--- src/rtl/tetris_pkg.sv ---
// -----------------------------------------------------------------------------
// tetris_pkg
//   Shared definitions for the piece move engine: command encodings, FSM state
//   enum, default geometry and a helper that classifies an incoming command.
//
//   Optional feature macro: PIECE_ROTATE_EN (enables the ROT_CW command).
// -----------------------------------------------------------------------------
package tetris_pkg;

    localparam int WIDTH_DEF   = 8;   // bits per coordinate
    localparam int CELLS_DEF   = 4;   // cells per piece
    localparam int FIELD_W_DEF = 10;  // field columns
    localparam int FIELD_H_DEF = 20;  // field rows

    // Encodings 6 and 7 are left undefined on purpose and behave as NOP.
    typedef enum logic [2:0] {
        CMD_NOP    = 3'd0,
        CMD_DOWN   = 3'd1,
        CMD_LEFT   = 3'd2,
        CMD_RIGHT  = 3'd3,
        CMD_ROT_CW = 3'd4,
        CMD_LOAD   = 3'd5
    } cmd_e;

    typedef enum logic [2:0] {
        ST_IDLE,
        ST_CHECK,
        ST_EVAL,
        ST_LOCK,
        ST_DONE
    } state_e;

    // True when the command actually moves or spawns a piece. Anything else
    // (NOP, 6, 7, disabled rotation, or non-LOAD after game over) simply
    // finishes one cycle after accept without touching the piece.
    function automatic logic cmd_does_work(input logic [2:0] cmd, input logic game_over);
        logic active;
        case (cmd)
            CMD_DOWN, CMD_LEFT, CMD_RIGHT, CMD_LOAD: active = 1'b1;
`ifdef PIECE_ROTATE_EN
            CMD_ROT_CW:                              active = 1'b1;
`endif
            default:                                 active = 1'b0;
        endcase
        return active && (!game_over || (cmd == CMD_LOAD));
    endfunction

endpackage

--- src/rtl/piece_candidate.sv ---
// -----------------------------------------------------------------------------
// piece_candidate
//   Purely combinational: given a command and the current piece, produce the
//   candidate piece coordinates and a flag telling whether any candidate cell
//   lies outside the field. Coordinates are unsigned, so a step left from x=0
//   wraps to a large value and is caught by the same upper-bound test.
//
//   Optional feature macro: PIECE_ROTATE_EN (builds the ROT_CW datapath).
//
// Ports
//   cmd_i      command being accepted
//   cur_x_i    current piece x, CELLS packed WIDTH-bit cells
//   cur_y_i    current piece y
//   load_x_i   spawn x coords (used for LOAD)
//   load_y_i   spawn y coords (used for LOAD)
//   cand_x_o   candidate x coords
//   cand_y_o   candidate y coords
//   oob_o      at least one candidate cell is outside the field
// -----------------------------------------------------------------------------
module piece_candidate
    import tetris_pkg::*;
#(
    parameter int WIDTH   = WIDTH_DEF,
    parameter int CELLS   = CELLS_DEF,
    parameter int FIELD_W = FIELD_W_DEF,
    parameter int FIELD_H = FIELD_H_DEF
) (
    input  logic [2:0]             cmd_i,
    input  logic [CELLS*WIDTH-1:0] cur_x_i,
    input  logic [CELLS*WIDTH-1:0] cur_y_i,
    input  logic [CELLS*WIDTH-1:0] load_x_i,
    input  logic [CELLS*WIDTH-1:0] load_y_i,
    output logic [CELLS*WIDTH-1:0] cand_x_o,
    output logic [CELLS*WIDTH-1:0] cand_y_o,
    output logic                   oob_o
);

    localparam logic [WIDTH-1:0] FW  = WIDTH'(FIELD_W);
    localparam logic [WIDTH-1:0] FH  = WIDTH'(FIELD_H);
    localparam logic [WIDTH-1:0] ONE = WIDTH'(1);

`ifdef PIECE_ROTATE_EN
    // Rotation pivots on cell 0.
    logic [WIDTH-1:0] x0, y0;
    assign x0 = cur_x_i[WIDTH-1:0];
    assign y0 = cur_y_i[WIDTH-1:0];
`endif

    always_comb begin
        // NOTE: every variable written in a combinational block gets a default
        // first, so no path through the case statements can infer a latch.
        cand_x_o = cur_x_i;
        cand_y_o = cur_y_i;
        for (int i = 0; i < CELLS; i++) begin
            case (cmd_i)
                CMD_DOWN:  cand_y_o[i*WIDTH +: WIDTH] = cur_y_i[i*WIDTH +: WIDTH] + ONE;
                CMD_LEFT:  cand_x_o[i*WIDTH +: WIDTH] = cur_x_i[i*WIDTH +: WIDTH] - ONE;
                CMD_RIGHT: cand_x_o[i*WIDTH +: WIDTH] = cur_x_i[i*WIDTH +: WIDTH] + ONE;
`ifdef PIECE_ROTATE_EN
                CMD_ROT_CW: begin
                    // Clockwise in screen coordinates (y grows downward).
                    cand_x_o[i*WIDTH +: WIDTH] = x0 - (cur_y_i[i*WIDTH +: WIDTH] - y0);
                    cand_y_o[i*WIDTH +: WIDTH] = y0 + (cur_x_i[i*WIDTH +: WIDTH] - x0);
                end
`endif
                CMD_LOAD: begin
                    cand_x_o[i*WIDTH +: WIDTH] = load_x_i[i*WIDTH +: WIDTH];
                    cand_y_o[i*WIDTH +: WIDTH] = load_y_i[i*WIDTH +: WIDTH];
                end
                default: ;
            endcase
        end
    end

    always_comb begin
        oob_o = 1'b0;
        for (int i = 0; i < CELLS; i++) begin
            if ((cand_x_o[i*WIDTH +: WIDTH] >= FW) || (cand_y_o[i*WIDTH +: WIDTH] >= FH)) begin
                oob_o = 1'b1;
            end
        end
    end

endmodule

--- src/rtl/piece_move_engine.sv ---
// -----------------------------------------------------------------------------
// piece_move_engine
//   Holds the active piece and executes one move command at a time. The
//   candidate position is bounds-checked at accept, then each candidate cell is
//   looked up in the field occupancy RAM. A clean move commits; a blocked DOWN
//   writes the current cells into the field (lock); a blocked LOAD spawns
//   anyway and raises the sticky game_over flag.
//
//   Optional feature macro: PIECE_ROTATE_EN (ROT_CW supported; otherwise NOP).
//
// Ports
//   clk, rst          clock, asynchronous active-low reset
//   cmd_valid/ready   command handshake; ready only while idle
//   cmd               command code (tetris_pkg::cmd_e)
//   load_x/load_y     spawn coordinates, sampled when LOAD is accepted
//   occ_rd/x/y        occupancy read request for one cell
//   occ_hit           read result, one cycle after occ_rd
//   wr_en/wr_x/wr_y   lock write, one cell per cycle
//   coord_x/coord_y   current piece coordinates
//   done              one-cycle completion pulse
//   moved/touched     result flags, meaningful only while done=1
//   game_over         sticky: a LOAD spawn was blocked
//
// Timeline (cycle 0 = accept): CHECK issues reads in cycles 1..CELLS, EVAL
// sees the last hit in cycle CELLS+1, DONE follows (or LOCK for CELLS cycles).
// -----------------------------------------------------------------------------
module piece_move_engine
    import tetris_pkg::*;
#(
    parameter int WIDTH   = WIDTH_DEF,
    parameter int CELLS   = CELLS_DEF,
    parameter int FIELD_W = FIELD_W_DEF,
    parameter int FIELD_H = FIELD_H_DEF
) (
    input  logic                   clk,
    input  logic                   rst,
    input  logic                   cmd_valid,
    output logic                   cmd_ready,
    input  logic [2:0]             cmd,
    input  logic [CELLS*WIDTH-1:0] load_x,
    input  logic [CELLS*WIDTH-1:0] load_y,
    output logic                   occ_rd,
    output logic [WIDTH-1:0]       occ_x,
    output logic [WIDTH-1:0]       occ_y,
    input  logic                   occ_hit,
    output logic                   wr_en,
    output logic [WIDTH-1:0]       wr_x,
    output logic [WIDTH-1:0]       wr_y,
    output logic [CELLS*WIDTH-1:0] coord_x,
    output logic [CELLS*WIDTH-1:0] coord_y,
    output logic                   done,
    output logic                   moved,
    output logic                   touched,
    output logic                   game_over
);

    localparam int                BUS_W    = CELLS * WIDTH;
    localparam int                IDX_W    = (CELLS > 1) ? $clog2(CELLS) : 1;
    localparam logic [IDX_W-1:0]  LAST_IDX = IDX_W'(CELLS - 1);

    state_e             state_q, state_d;
    logic [2:0]         cmd_q, cmd_d;
    logic [BUS_W-1:0]   cand_x_q, cand_x_d;
    logic [BUS_W-1:0]   cand_y_q, cand_y_d;
    logic [BUS_W-1:0]   coord_x_q, coord_x_d;
    logic [BUS_W-1:0]   coord_y_q, coord_y_d;
    logic [IDX_W-1:0]   idx_q, idx_d;
    logic               rd_pend_q, rd_pend_d;   // a read was issued last cycle
    logic               blocked_q, blocked_d;
    logic               moved_q, moved_d;
    logic               touched_q, touched_d;
    logic               game_over_q, game_over_d;

    logic [BUS_W-1:0]   new_x, new_y;
    logic               new_oob;
    logic               accept, cmd_active, final_blocked, last_idx;

    piece_candidate #(
        .WIDTH   (WIDTH),
        .CELLS   (CELLS),
        .FIELD_W (FIELD_W),
        .FIELD_H (FIELD_H)
    ) u_candidate (
        .cmd_i    (cmd),
        .cur_x_i  (coord_x_q),
        .cur_y_i  (coord_y_q),
        .load_x_i (load_x),
        .load_y_i (load_y),
        .cand_x_o (new_x),
        .cand_y_o (new_y),
        .oob_o    (new_oob)
    );

    assign accept        = cmd_valid && (state_q == ST_IDLE);
    assign cmd_active    = cmd_does_work(cmd, game_over_q);
    assign final_blocked = blocked_q || occ_hit;
    assign last_idx      = (idx_q == LAST_IDX);

    // ---------------------------------------------------------------- state
    // NOTE: sequential state uses non-blocking assignments so every register
    // samples the values present before the clock edge.
    always_ff @(posedge clk or negedge rst) begin
        if (!rst) state_q <= ST_IDLE;
        else      state_q <= state_d;
    end

    // ----------------------------------------------------------- next state
    always_comb begin
        state_d = state_q;
        case (state_q)
            ST_IDLE: begin
                if (accept) begin
                    if (!cmd_active)  state_d = ST_DONE;
                    else if (new_oob) state_d = (cmd == CMD_DOWN) ? ST_LOCK : ST_DONE;
                    else              state_d = ST_CHECK;
                end
            end
            ST_CHECK: if (last_idx) state_d = ST_EVAL;
            ST_EVAL:  state_d = (final_blocked && (cmd_q == CMD_DOWN)) ? ST_LOCK : ST_DONE;
            ST_LOCK:  if (last_idx) state_d = ST_DONE;
            ST_DONE:  state_d = ST_IDLE;
            default:  state_d = ST_IDLE;
        endcase
    end

    // ------------------------------------------------------------- datapath
    always_comb begin
        cmd_d       = cmd_q;
        cand_x_d    = cand_x_q;
        cand_y_d    = cand_y_q;
        coord_x_d   = coord_x_q;
        coord_y_d   = coord_y_q;
        idx_d       = idx_q;
        rd_pend_d   = 1'b0;
        blocked_d   = blocked_q;
        moved_d     = moved_q;
        touched_d   = touched_q;
        game_over_d = game_over_q;

        case (state_q)
            ST_IDLE: begin
                if (accept) begin
                    // Coords cannot change before DONE, so the candidate is
                    // frozen here and the load inputs need not be held.
                    cmd_d     = cmd;
                    cand_x_d  = new_x;
                    cand_y_d  = new_y;
                    idx_d     = '0;
                    blocked_d = 1'b0;
                    moved_d   = 1'b0;
                    touched_d = 1'b0;
                    if (cmd_active && new_oob) begin
                        blocked_d = 1'b1;
                        if (cmd == CMD_LOAD) begin
                            coord_x_d   = new_x;
                            coord_y_d   = new_y;
                            game_over_d = 1'b1;
                        end
                    end
                end
            end
            ST_CHECK: begin
                rd_pend_d = 1'b1;
                idx_d     = last_idx ? '0 : idx_q + IDX_W'(1);
                if (rd_pend_q && occ_hit) blocked_d = 1'b1;
            end
            ST_EVAL: begin
                blocked_d = final_blocked;
                idx_d     = '0;
                if (!final_blocked) begin
                    coord_x_d = cand_x_q;
                    coord_y_d = cand_y_q;
                    moved_d   = 1'b1;
                end else if (cmd_q == CMD_LOAD) begin
                    coord_x_d   = cand_x_q;
                    coord_y_d   = cand_y_q;
                    game_over_d = 1'b1;
                end
            end
            ST_LOCK: begin
                idx_d = last_idx ? '0 : idx_q + IDX_W'(1);
                if (last_idx) touched_d = 1'b1;
            end
            default: ;
        endcase
    end

    always_ff @(posedge clk or negedge rst) begin
        if (!rst) begin
            cmd_q       <= CMD_NOP;
            cand_x_q    <= '0;
            cand_y_q    <= '0;
            coord_x_q   <= '0;
            coord_y_q   <= '0;
            idx_q       <= '0;
            rd_pend_q   <= 1'b0;
            blocked_q   <= 1'b0;
            moved_q     <= 1'b0;
            touched_q   <= 1'b0;
            game_over_q <= 1'b0;
        end else begin
            cmd_q       <= cmd_d;
            cand_x_q    <= cand_x_d;
            cand_y_q    <= cand_y_d;
            coord_x_q   <= coord_x_d;
            coord_y_q   <= coord_y_d;
            idx_q       <= idx_d;
            rd_pend_q   <= rd_pend_d;
            blocked_q   <= blocked_d;
            moved_q     <= moved_d;
            touched_q   <= touched_d;
            game_over_q <= game_over_d;
        end
    end

    // --------------------------------------------------------------- outputs
    // Strobes decode straight from the state register, so an asynchronous
    // reset drops a lock write in the same cycle.
    always_comb begin
        cmd_ready = (state_q == ST_IDLE);
        occ_rd    = (state_q == ST_CHECK);
        occ_x     = cand_x_q[int'(idx_q)*WIDTH +: WIDTH];
        occ_y     = cand_y_q[int'(idx_q)*WIDTH +: WIDTH];
        wr_en     = (state_q == ST_LOCK);
        wr_x      = coord_x_q[int'(idx_q)*WIDTH +: WIDTH];
        wr_y      = coord_y_q[int'(idx_q)*WIDTH +: WIDTH];
        done      = (state_q == ST_DONE);
        moved     = done && moved_q;
        touched   = done && touched_q;
        game_over = game_over_q;
        coord_x   = coord_x_q;
        coord_y   = coord_y_q;
    end

endmodule

--- config.mk ---
export PLATFORM = asap7
export DESIGN_NAME = piece_move_engine
export DESIGN_NICKNAME = d
export VERILOG_FILES = /design/src/rtl/tetris_pkg.sv /design/src/rtl/piece_candidate.sv /design/src/rtl/piece_move_engine.sv
export SDC_FILE = /design/constraint.sdc
export NUM_CORES = 1
export LEC_CHECK = 0
export BUFFER_PORTS_ARGS = -buffer_cell BUFx3_ASAP7_75t_R
export CAP_MARGIN = 20
export CORE_ASPECT_RATIO = 0.7
export CORE_MARGIN = 1.5
export CORE_UTILIZATION = 50
export CORNER = BC
export CTS_CLUSTER_SIZE = 20
export DETAILED_ROUTE_END_ITERATION = 6
export PLACE_DENSITY = 0.75
export SLEW_MARGIN = 0
export SYNTH_ARGS = -nofsm -noshare
export SYNTH_HDL_FRONTEND = slang
export SYNTH_HIERARCHICAL = 1
export SYNTH_MINIMUM_KEEP_SIZE = 0
export SYNTH_SLANG_ARGS = --single-unit
--- constraint.sdc ---
# times in ps, capacitances in fF
create_clock -name clk -period 419 [get_ports clk]
set_input_delay 41.9 -clock clk [delete_from_list [all_inputs] [get_ports clk]]
set_output_delay 41.9 -clock clk [all_outputs]
set_load 2 [all_outputs]
### Word-level counts from Yosys, hierarchy flattened

Cells that the tools add are included.

| word-level totals | value |
|---|---|
| memory bits (writable) | 0 |
| ROM bits | 0 |
| memories kept | 0 |
| bits in registers | 141 |
| latch bits | 0 |

| cells by class | value |
|---|---|
| reduce and logical (&&, ||, !) cells | 29 |
| multiplexer cells | 52 |
| div/mod/pow operators | 0 |
| shift operators | 4 |
| bitwise gates (word level) | 0 |
| multiply operators | 0 |
| order comparisons | 8 |
| eq/ne operators | 21 |
| add/sub/neg operators | 13 |

Operator list:

| cell | number |
|---|---|
| $mux 32 | 10 |
| $pmux 32 s2 | 2 |
| $shiftx 32x6->8 | 4 |
| $pmux 8 s3 | 4 |
| $add 8x1->8 const B | 8 |
| $pmux 8 s2 | 4 |
| $ge 8x4->1 const B | 4 |
| $ge 8x5->1 const B | 4 |
| $sub 8x1->8 const B | 4 |
| $mux 3 | 7 |
| $mux 1 | 17 |
| $eq 3x2->1 const B | 4 |
| $ne 2x1->1 const B | 6 |
| $pmux 3 s4 | 1 |
| $reduce_and 3->1 | 4 |
| $eq 3x1->1 const B | 3 |
| $eq 3x3->1 const B | 3 |
| $logic_and 1x1->1 | 7 |
| $logic_or 1x1->1 | 6 |
| $ne 2x2->1 const B | 3 |
| $pmux 1 s2 | 3 |
| $pmux 2 s3 | 1 |
| $reduce_and 6->1 | 1 |
| $reduce_bool 3->1 | 2 |
| 12 further kinds | 15 |

### Longest topological paths before layout

Gate-level depths: netlist of run 1.

| logic depth | value |
|---|---|
| depth in word-level cells | 12 |
| gate-level depth with buffers | 21 |

### By module

The synthesis of run 1 kept the hierarchy.

Modules (own cells, without submodules):

| module | cells each | sequential area each (um^2) | instances | area each (um^2) |
|---|---|---|---|---|
| piece_move_engine | 869 | 53.450 | 1 | 117.500 |
| piece_candidate | 502 | 0.000 | 1 | 49.572 |

### Worst setup path before layout of run 1

Ideal clock, no wire load.

| path | value |
|---|---|
| path type | input to register |
| from | input cmd[0] |
| to | register coord_x_q[0], in the netlist coord_x[0] |
| path slack | -45.4 ps |
| stages on the path | 21 |
| buffers on the path | 4 |
| arrival time | 449.2 ps |
| required time | 403.8 ps |
| setup time | 15.2 ps |
| path through | INVx1 -> OR3x1 -> BUFx3 -> INVx4 -> FAx1 -> BUFx2 -> AND3x1 -> AND4x1 -> AO21x1 -> AO32x1 -> AO21x1 -> OR5x1 -> OR5x1 -> OR4x1 -> AND2x2 -> AO31x2 -> OA211x2 -> BUFx6f -> BUFx6f -> OA211x2 -> AOI21x1 |

| on the way | value |
|---|---|
| cells in the longest elaborated chain, start to end | 11 |

Ends and longest elaborated chain:

| element | line | RTL |
|---|---|---|
| start, declared | piece_move_engine.sv:39 | `input logic [2:0] cmd,` |
| $eq 3x3->1 or $eq 3x2->1 (tied branches) | piece_candidate.sv:55 | `case (cmd_i)` |
| $pmux 8 s3 (*) | piece_candidate.sv:55 |  |
| via new_x[4] | piece_move_engine.sv:74 | `logic [BUS_W-1:0] new_x, new_y;` |
| $ge 8x4->1 (*) | piece_candidate.sv:78 | `if ((cand_x_o[i*WIDTH +: WIDTH] >= FW) \|\| (cand_y_o[i*WIDTH +: WIDTH] >= FH)) begin` |
| $logic_or 1x1->1 (*) | piece_candidate.sv:78 |  |
| $mux 1 (*) (4 in a row) | piece_candidate.sv:78 |  |
| via new_oob | piece_move_engine.sv:75 | `logic new_oob;` |
| $logic_and 1x1->1 (*) | piece_move_engine.sv:152 | `if (cmd_active && new_oob) begin` |
| $ne 2x1->1 (no line) (*) | n/a |  |
| $reduce_and 5->1 (no line) (*) | n/a |  |
| end signal, assigned | piece_move_engine.sv:205 | `coord_x_q <= coord_x_d;` |
| end, declared | piece_move_engine.sv:65 | `logic [BUS_W-1:0] coord_x_q, coord_x_d;` |

Mark *: on every way through the listed nets, which the timed path passes. The rest lies on a longest branch. The select of a mux whose other input is x is not followed.
A chain may end at the register's enable or synchronous reset.

### Final worst setup path of run 1

| path | value |
|---|---|
| from | register coord_x_q[0], in the netlist coord_x[0] |
| to | register coord_y_q[22], in the netlist coord_y[22] |

| on the way | value |
|---|---|
| cells in the longest elaborated chain, start to end | 11 |

Ends and longest elaborated chain:

| element | line | RTL |
|---|---|---|
| $add 8x1->8 or $sub 8x1->8 (tied branches) | piece_candidate.sv:58, piece_candidate.sv:57 |  |
| $pmux 8 s3 (*) | piece_candidate.sv:55 |  |
| via new_x[4] | piece_move_engine.sv:74 |  |
| $ge 8x4->1 (*) | piece_candidate.sv:78 |  |
| $logic_or 1x1->1 (*) | piece_candidate.sv:78 |  |
| $mux 1 (*) (4 in a row) | piece_candidate.sv:78 |  |
| via new_oob | piece_move_engine.sv:75 |  |
| $logic_and 1x1->1 (*) | piece_move_engine.sv:152 |  |
| $ne 2x1->1 (no line) (*) | n/a |  |
| $reduce_and 5->1 (no line) (*) | n/a |  |
| end signal, assigned | piece_move_engine.sv:206 | `coord_y_q <= coord_y_d;` |
| end, declared | piece_move_engine.sv:66 | `logic [BUS_W-1:0] coord_y_q, coord_y_d;` |

Mark *: on every way through the listed nets, which the timed path passes. The rest lies on a longest branch.

==> flow_summary.toml, run 1 <==
[power]
peakVddDrop_v = 0.01053
p_sw_frac = 0.4222
power.leakage_nw = 123.8
intPower_w = 0.002960
powerDensity_mw_per_mm2 = 24430
p_comb_frac = 0.650
p_clk_frac = 0.133
finalPower_w = 0.005123
p_switching_w = 0.002163
power.share.sequential = 0.218

[job]
drv_cap = 0

[synth]
seq_area_frac_synth = 0.3199
synth.most_common_cell = "AO21x1"
yosys_warnings = 33
synth_flop_cell = "DFFASRHQNx1"
netlist_top_cells_count = "192 x AO21x1, 164 x INVx1, 141 x DFFASRHQNx1"
synth_area_per_cell_um2 = 0.1219
synth-seq-cells = 141
syn_inst = 1371
synth_top_area_share = 0.3199
synth_area_um2 = 167.1
ys_types = 47
synth_area_leader_cell = "DFFASRHQNx1"
synthTopCellsByArea = "DFFASRHQNx1 32%, AO21x1 10%, OA211x2 8.2%, NAND2x1 6.1%, AOI21x1 5.9%"
async_flop_share = 1.000

[worst_setup_path]
cpPeakStageDelay_ps = 43
critPathArrivalTime_ps = 480
setup.worst_path.start = "coord_x[0]"
critPathCaptureType = "flop"
crit_buf_inv = 5
path_delay_family = "compound AO/OA/AOI/OAI gates"
cp_max_fo = 9
crit_chain = "INVx1, INVx1, FAx1, BUFx3, NOR3x1, AO21x1, AO32x1, AO21x1, OR5x1, OR5x1, OR4x1, AND2x2, AO31x2, OA211x2, BUFx6f, BUFx6f, OA211x2, AOI21x1"
cpMaxStageDelayCell = "DFFASRHQNx1"
worstReg2RegStart = "coord_x[0]"
worstSetupPathType = "flop to flop"
start_kind = "flop"
worstPathRequired_ps = 462

[floorplanning]
core-area_um2 = 329.9
row_count = 56
dieHeight_um = 18.29
fp.dieArea_um2 = 454.6
io_pins = 174
start_util = 0.5065
die_w_um = 24.85

[final_layout]
num-nets-final = 1867
drive_gt1_frac = 0.3797
area_growth_pct = 25.51
stdcell_count = 1916
fill_cells = 1771
antennaDiodeCount = 0

[routing]
drc = 0
route.vias.total = 15733
wl_m4_um = 995
wirelength_mm = 5.280
m2_length_mm = 1.737
wl_m3_mm = 2.393
initialDrtViolationCount = 465
viasPerCell = 8.211
wl_per_cell_um = 2.756
first_pass_iters = 4
final_antenna_net_count = 0

[timing]
grt_setup_unrepaired = "yes"
fmax_ghz = 2.287
hold_ws_ps = 6.677
drv_slew = 0
slew_headroom = 0.2943
worst_slack_ps = -18.16
fin_crit_sh = 1.043
worstMarginPinSlew_ps = 225.8
hold_viol_final = 0
skew_ps = 4.917
fin_crit_ps = 437.2
report.final.setup_viol = 64

[global_routing]
grt_max_degree = 102
grt_pass1_vias = 13461
track_usage = 0.1354
grt_overflow = 0
grt_pass1_wl_mm = 7.771

[clock_tree]
tritoncts = "built"
clkTransAtPathRegs_ps = 10
numCtsBuffers = 17
htree_num_levels = 4
clockRootBuffer = "BUFx8"
cts.sinks = 141
clk_latency_ps = 60
clockBufferDepth = 2

[run_status]
violations = "setup timing"
status = "finished with violations"

[placed_design]
post-dp-hpwl_mm = 3.853
place_congestion = 0.6382
io_buffers = 173
place_inst = 1863

[min_path]
min_path_type = "input pin to async pin"
[logic make-up (layout without fill, tap and decap cells)]
| family | Yosys count | count (layout) | share of synthesized area |
|---|---|---|---|
| AO/OA/AOI/OAI | 513 | 513 | 0.3325 |
| AND/OR/NAND/NOR | 414 | 414 | 0.2312 |
| buffers and inverters | 291 | 584 | 0.1045 |
| flip-flops | 141 | 141 | 0.3199 |
| XOR/XNOR | 7 | 7 | 0.006720 |
| adder cells (fa/ha/maj) | 4 | 4 | 0.004887 |
| other | 1 | 141 | 0.0002618 |
[cell type report]
cell class              count  area (um^2)  share of cell area
multi-input cells         938        96.17              0.4586
flip-flops and latches    141        53.45              0.2549
repair buffers            385        35.95              0.1715
inverters                 168        7.771             0.03706
clock buffers              22        6.197             0.02955
tie cells                 141        6.167             0.02941
well taps                 112        3.266             0.01557
clock inverters             9       0.7144            0.003407
[through the flow]
step | utilization | instance area (um^2) | setup WS (ps) | TNS (ps)
CTS | 0.6337 | 209.0 | -14.39 | -807.3
detailed placement | 0.6066 | 200.1 | -54.62 | -3323
finish | 0.6357 | 209.7 | -18.16 | -1010
global placement | 0.6066 | 200.1 | -52.24 | -3210
floorplan | - | 173.5 | -26.87 | -1569
global route | 0.6357 | 209.7 | -27.09 | -1541
[cell usage in the layout (no fill, tap or decap), types with 17 or more instances in the layout]
master and instances:
BUFx3 347, AO21x1 192, INVx1 156, DFFASRHQNx1 141
TIEHIx1 141, OA211x2 117, NAND2x1 116, NOR2x1 89
AOI21x1 84, AND2x2 51, OA21x2 37, BUFx6f 34
AND3x1 33, OR3x1 31, AND4x1 30, AO32x1 25
OA22x2 17, OR4x1 17
[power by group through the flow]
stage | Clock (W) | Sequential [W] | Combinational, W
floorplan | 0 | 0.00110 | 0.00229
global placement | 0 | 0.00112 | 0.00316
detailed placement | 0 | 0.00112 | 0.00319
CTS | 0.000679 | 0.00111 | 0.00327
global route | 0.000696 | 0.00113 | 0.00343
finish | 0.000679 | 0.00112 | 0.00333
[worst paths after layout]
check / endpoint / slack (ps) / cells after the start
max: coord_y[22] / -18 / 18
min: cand_x_q[0] / 7 / 2
max reg2reg: coord_y[22] / -18 / 18
min reg2reg: coord_y[29] / 39 / 1
max in group asynchronous: cand_y_q[12] / 289 / 3
min in group clk: state_q[0] / 14 / 3
[per-layer routing]
metal / up-vias / part of all wire / global-route usage
M4: 181 / 0.19 / 0.05665
M7: - / 0 / 0
M3: 1703 / 0.45 / 0.2527
M6: 0 / 0.0013 / 0
M2: 8353 / 0.33 / 0.3315
M1: 5490 / - / -
M5: 6 / 0.028 / 0.02529
[sequential cells by signal, summed over array words and instances (netlist names)]
register,cells
cand_x_q,32
cand_y_q,32
coord_x,32
coord_y,32
cmd_q,3
state_q,3
idx_q,2
blocked_q,1
game_over,1
moved_q,1
rd_pend_q,1
touched_q,1
[repair_timing]
action | 4_1_cts | 5_1_grt
setup endpoints to repair | 64 | 64
gates cloned | 5 | 0
resized for setup | 21 | 4
hold endpoints to repair | 1 | 3
pin swaps | 19 | 6
setup buffers | 11 | 3
hold buffers | 1 | 1
(Power assumes the default switching activity.)
==> inputs of run 2 (changes only) <==
--- a/config.mk
+++ b/config.mk
@@ -7,13 +7,16 @@
 export LEC_CHECK = 0
 export BUFFER_PORTS_ARGS = -buffer_cell BUFx3_ASAP7_75t_R
 export CAP_MARGIN = 20
+export CELL_PAD_IN_SITES_DETAIL_PLACEMENT = 1
+export CELL_PAD_IN_SITES_GLOBAL_PLACEMENT = 1
 export CORE_ASPECT_RATIO = 0.7
 export CORE_MARGIN = 1.5
-export CORE_UTILIZATION = 50
+export CORE_UTILIZATION = 42
 export CORNER = BC
 export CTS_CLUSTER_SIZE = 20
 export DETAILED_ROUTE_END_ITERATION = 6
-export PLACE_DENSITY = 0.75
+export GPL_ROUTABILITY_DRIVEN = 0
+export PLACE_DENSITY_LB_ADDON = 0.1
 export SLEW_MARGIN = 0
 export SYNTH_ARGS = -nofsm -noshare
 export SYNTH_HDL_FRONTEND = slang
==> flow_summary.toml, run 2 (same netlist as run 1, synthesis figures left out) <==
[worst_setup_path]
r2r_slack_ps = -26
cp_max_fo = 7
start_kind = "flop"
worstSetupPathType = "flop to flop"
worstReg2RegStart = "coord_x[8]"
worstPathRequired_ps = 463
r2r_end = "coord_y[18]"
critPathArrivalTime_ps = 489
critPathCaptureType = "flop"
worstSetupEndpoint = "coord_y[18]"
reg2reg_depth = 19
setup.worst_path.start = "coord_x[8]"

[routing]
final_antenna_net_count = 0
m2_length_mm = 2.303
drc = 0
wirelength_mm = 5.933
wl_m4_um = 762
route.vias.total = 15974
wl_per_cell_um = 3.054
wl_m3_mm = 2.682
viasPerCell = 8.221
first_pass_iters = 6
initialDrtViolationCount = 418

[floorplanning]
start_util = 0.4260
fp.dieArea_um2 = 528.4
row_count = 61
dieHeight_um = 19.69
io_pins = 174
core-area_um2 = 392.2
die_w_um = 26.84

[global_routing]
grt_max_degree = 81
grt_overflow = 0
grt_pass1_wl_mm = 8.579
track_usage = 0.1312
grt_pass1_vias = 14071

[min_path]
min_path_type = "input pin to async pin"

[power]
finalPower_w = 0.005209
power.leakage_nw = 125.8
peakVddDrop_v = 0.006107
powerDensity_mw_per_mm2 = 24590

[clock_tree]
htree_num_levels = 4
tritoncts = "built"
cts.sinks = 141
clockRootBuffer = "BUFx8"
clockBufferDepth = 2
clk_latency_ps = 63
clkTransAtPathRegs_ps = 10
numCtsBuffers = 17

[final_layout]
final_cell_mix = "370 x BUFx3, 191 x AO21x1, 152 x INVx1"
area_growth_pct = 26.79
multi_input_area_um2 = 96.32
num-nets-final = 1884
drive_gt1_frac = 0.3888
antennaDiodeCount = 0
final-seq-area_um2 = 53.45
final_common_cell = "BUFx3"
post-route-util = 0.5401
fill_cells = 2900

[timing]
fin_crit_ps = 444.6
report.final.setup_viol = 64
drv_slew = 0
skew_ps = 6.935
worst_slack_ps = -25.65
fin_crit_sh = 1.061
slew_headroom = 0.3972
setup-tns-final_ps = -1417
hold_viol_final = 0
grt_setup_unrepaired = "yes"
hold_ws_ps = 10.29
fmax_ghz = 2.249
worstMarginPinSlew_ps = 192.9

[placed_design]
io_buffers = 173
post-dp-hpwl_mm = 4.355

[run_status]
status = "finished with violations"
violations = "setup timing"

[job]
drv_cap = 0
-- run 2: changes by cell type in the layout (fill, tap and decap cells not counted), sizes merged --
cell,previous run,this run
BUF,407,426
INV,177,175
-- run 2: report_power, final --
part           internal, W  switching [W]
logic              0.00166        0.00172
clock network     0.000456       0.000253
registers         0.000891       0.000229
total              0.00300        0.00221
-- run 2: layer usage --
layer | track usage | part of all wire
M2 | 0.3250 | 0.39
M3 | 0.2456 | 0.45
M4 | 0.04527 | 0.13
M5 | 0.02692 | 0.031
M6 | 0 | 0
M7 | 0 | 0
-- run 2: cell type report --
class / instances / share of cell area
multi-input cells: 938 / 0.4547
flip-flops and latches: 141 / 0.2523
repair buffers: 402 / 0.1761
inverters: 168 / 0.03696
clock buffers: 24 / 0.03118
tie cells: 141 / 0.02911
well taps: 122 / 0.01679
clock inverters: 7 / 0.002822
-- run 2: timing repair --
item                       in CTS  in global routing
setup buffers                   8                  6
pin swaps                      16                  6
gates resized for setup        26                  2
gates cloned                    6                  0
setup endpoints to repair      63                 64
hold endpoints to repair       14                  2
hold buffers                    2                  1
-- run 2: worst min path at each step --
stage | start | endpoint | slack (ps)
finish | rst | coord_y[24] | 10
global route | rst | cand_y_q[17] | 10
CTS | rst | coord_y[24] | 1
detailed placement | coord_x[5] | coord_x[5] | 39
global placement | coord_x[5] | coord_x[5] | 39
floorplan | rst | blocked_q | 25
-- run 2: stage by stage --
stage	instance area (um^2)	setup WS, ps	cells
5_1_grt	211.8	-33.34	1943
3_3_place_gp	201.7	-66.37	1889
4_1_cts	211.2	-18.36	1936
2_1_floorplan	173.5	-26.87	1511
3_5_place_dp	201.7	-73.08	1889
6_report	211.8	-25.65	1943
-- run 2: critical path, cell delays in order, from the launching register on --
cell and delay (ps):
DFFASRHQNx1 45, INVx1 15, INVx2 10, FAx1 21, BUFx6f 20, AND4x1 24
INVx1 6, AND2x2 16, AO21x1 15, AO221x1 22, OR5x1 31, OR5x1 32
OR4x1 31, AND2x2 18, AO31x2 14, OA211x2 31, BUFx6f 18, BUFx12f 14
OA211x2 28, AOI21x1 10
==> inputs of run 3 (changes only) <==
--- a/config.mk
+++ b/config.mk
@@ -11,7 +11,7 @@
 export CELL_PAD_IN_SITES_GLOBAL_PLACEMENT = 1
 export CORE_ASPECT_RATIO = 0.7
 export CORE_MARGIN = 1.5
-export CORE_UTILIZATION = 42
+export CORE_UTILIZATION = 43
 export CORNER = BC
 export CTS_CLUSTER_SIZE = 20
 export DETAILED_ROUTE_END_ITERATION = 6
@@ -20,6 +20,4 @@
 export SLEW_MARGIN = 0
 export SYNTH_ARGS = -nofsm -noshare
 export SYNTH_HDL_FRONTEND = slang
-export SYNTH_HIERARCHICAL = 1
-export SYNTH_MINIMUM_KEEP_SIZE = 0
 export SYNTH_SLANG_ARGS = --single-unit
==> flow_summary.toml, run 3 <==
[run_status]
status = "completed"

[timing]
fin_crit_sh = 0.9593
grt_setup_unrepaired = "no"
hold_ws_ps = 8.081
worst_slack_ps = 17.05
report.final.setup_viol = 0
fmax_ghz = 2.488
skew_ps = 7.211
drv_slew = 0
slew_headroom = 0.1958
hold_viol_final = 0
worstMarginPinSlew_ps = 257.4
fin_crit_ps = 401.9

[floorplanning]
core-area_um2 = 444.5
io_pins = 174
fp.dieArea_um2 = 589.3
start_util = 0.4362
row_count = 65
die_w_um = 28.38
dieHeight_um = 20.77

[worst_setup_path]
worstPathRequired_ps = 472
worstReg2RegStart = "coord_x[16]"
cpPeakStageDelay_ps = 55
critPathArrivalTime_ps = 455
cp_max_fo = 12
r2r_end = "coord_x[25]"
r2r_slack_ps = 17
cpMaxStageDelayCell = "DFFASRHQNx1"
reg2reg_depth = 14
critPathCaptureType = "flop"
start_kind = "flop"
worstSetupPathType = "flop to flop"
crit_chain = "INVx1, FAx1, INVx1, FAx1, OR2x2, AND4x1, OR5x1, AND3x1, AND2x2, AND5x1, AND4x2, OAI21x1, BUFx3, AO21x2"

[clock_tree]
postCtsSetupBuffers = 0
numCtsBuffers = 17
htree_num_levels = 4
clkTransAtPathRegs_ps = 12
clockBufferDepth = 2
tritoncts = "built"
cts.sinks = 141
clockRootBuffer = "BUFx8"
clk_latency_ps = 62

[synth]
yosys.area_share.xor_xnor = 0.01241
async_flop_share = 1.000
ys_types = 48
synth-adder-area-share = 0.005264
synth_compound_area_frac = 0.3764
synth-seq-cells = 141
synth.most_common_cell = "AO21x1"
netlist_top_cells_count = "211 x AO21x1, 141 x DFFASRHQNx1, 133 x BUFx2"
synth_area_leader_cell = "DFFASRHQNx1"
seq_area_frac_synth = 0.2757
synth_area_per_cell_um2 = 0.1240
synth_area_um2 = 193.9
synth_top_area_share = 0.2757
synthTopCellsByArea = "DFFASRHQNx1 28%, AO21x1 9.5%, OA211x2 7.9%, AOI21x1 5.1%, BUFx2 5.0%"
synth_flop_cell = "DFFASRHQNx1"
yosys.area_share.simple = 0.2271
syn_inst = 1563
synth_comb_area_leader = "compound AO/OA/AOI/OAI gates"
yosys_warnings = 1

[final_layout]
final_common_cell = "BUFx3"
drive_gt1_frac = 0.3864
num-nets-final = 1947
area_growth_pct = 17.20
final_cell_mix = "290 x BUFx3, 211 x AO21x1, 141 x DFFASRHQNx1, 141 x TIEHIx1, 132 x OA211x2"
stdcell_count = 2047
antennaDiodeCount = 0

[routing]
final_antenna_net_count = 0
wl_per_cell_um = 3.490
initialDrtViolationCount = 491
drc = 0
route.vias.total = 18124
first_pass_iters = 4
viasPerCell = 8.854
wirelength_mm = 7.144

[placed_design]
post-dp-hpwl_mm = 5.389
post-place-ws_ps = -2.084
place_inst = 2013
io_buffers = 173

[min_path]
min_path_type = "input pin to flop"
whs_path_depth = 4
min_to = "cand_x_q[24]"
hold_start = "load_x[24]"

[global_routing]
grt_pass1_vias = 15489
grt_max_degree = 74
grt_pass1_wl_mm = 10.15
track_usage = 0.1418
grt_overflow = 0

[power]
peakVddDrop_v = 0.007261
powerDensity_mw_per_mm2 = 22670
power.leakage_nw = 135.2
finalPower_w = 0.005152

[job]
drv_cap = 0
[run 3: changes by cell type after synthesis, moves of 13 or more]
cell      delta
INVx1       -38
NOR2x1      -27
OA211x2     +15
AO32x1      -14
OA21x2      +37
OR4x1       +14
AOI211x1    +22
AO21x1      +19
OAI22x1     +14
AND2x2      +27
BUFx2       +33
OR3x1       +13
[run 3: cell type report]
| cell class | count | area (um^2) |
|---|---|---|
| inverter | 129 | 5.701 |
| multi-input combinational | 1127 | 120.5 |
| timing repair buffer | 314 | 28.72 |
| clock inverter | 12 | 2.027 |
| tap | 163 | 4.753 |
| sequential | 141 | 53.45 |
| tie | 141 | 6.167 |
| clock buffer | 20 | 5.890 |
| fill | 3198 | 217.3 |
[run 3: logic make-up after synthesis]
logic type,after synthesis
buf+inv,294
fa+ha+maj,5
flops,141
xor+xnor,15
compound gates,642
simple gates,465
other cells,1
[run 3: what timing repair did]
| action | CTS | global route |
|---|---|---|
| resized for setup | 0 | 0 |
| hold buffers | 1 | 1 |
| hold endpoints to repair | 6 | 1 |
[run 3: worst max-delay path: cells and delay by family, from the launching register on]
kind	cells	cell delay (ps)
AND/OR/NAND/NOR	7	173
buffers and inverters	3	68
flip-flops	1	55
adder cells (fa/ha/maj)	2	47
AO/OA/AOI/OAI	2	43
[run 3: routing by layer]
metal | wire length (um) | track usage | vias up | part of all wire
M5 | 136 | 0.01958 | 4 | 0.019
M2 | 2657 | 0.3608 | 10136 | 0.37
M1 | - | - | 6119 | -
M4 | 1416 | 0.08490 | 173 | 0.20
M7 | 0 | 0 | - | 0
M3 | 2917 | 0.2361 | 1692 | 0.41
M6 | 16 | 0 | 0 | 0.0022
[run 3: how the worst max path moves through the flow]
stage	startpoint	end	slack, ps	cells past startpoint
after floorplan	cmd[0]	coord_x[0]	3	17
after global placement	cmd[0]	coord_x[25]	2	13
after detailed placement	cmd[0]	coord_x[31]	-2	13
after CTS	coord_x[16]	coord_x[25]	23	14
after global routing	coord_x[16]	coord_x[25]	6	14
final	coord_x[16]	coord_x[25]	17	14
[run 3: power breakdown]
| group | internal [W] | switching, W |
|---|---|---|
| Clock | 0.000422 | 0.000275 |
| Combinational | 0.00160 | 0.00165 |
| Sequential | 0.000850 | 0.000355 |
| Total | 0.00287 | 0.00228 |
[run 3: per-stage QoR]
step	setup TNS, ps	area, um^2	util
4_1_cts	0	227.1	0.5110
5_1_grt	0	227.2	0.5112
3_5_place_dp	-12.66	219.2	0.4931
3_3_place_gp	0	219.2	0.4931
6_report	0	227.2	0.5112
2_1_floorplan	0	200.0	-
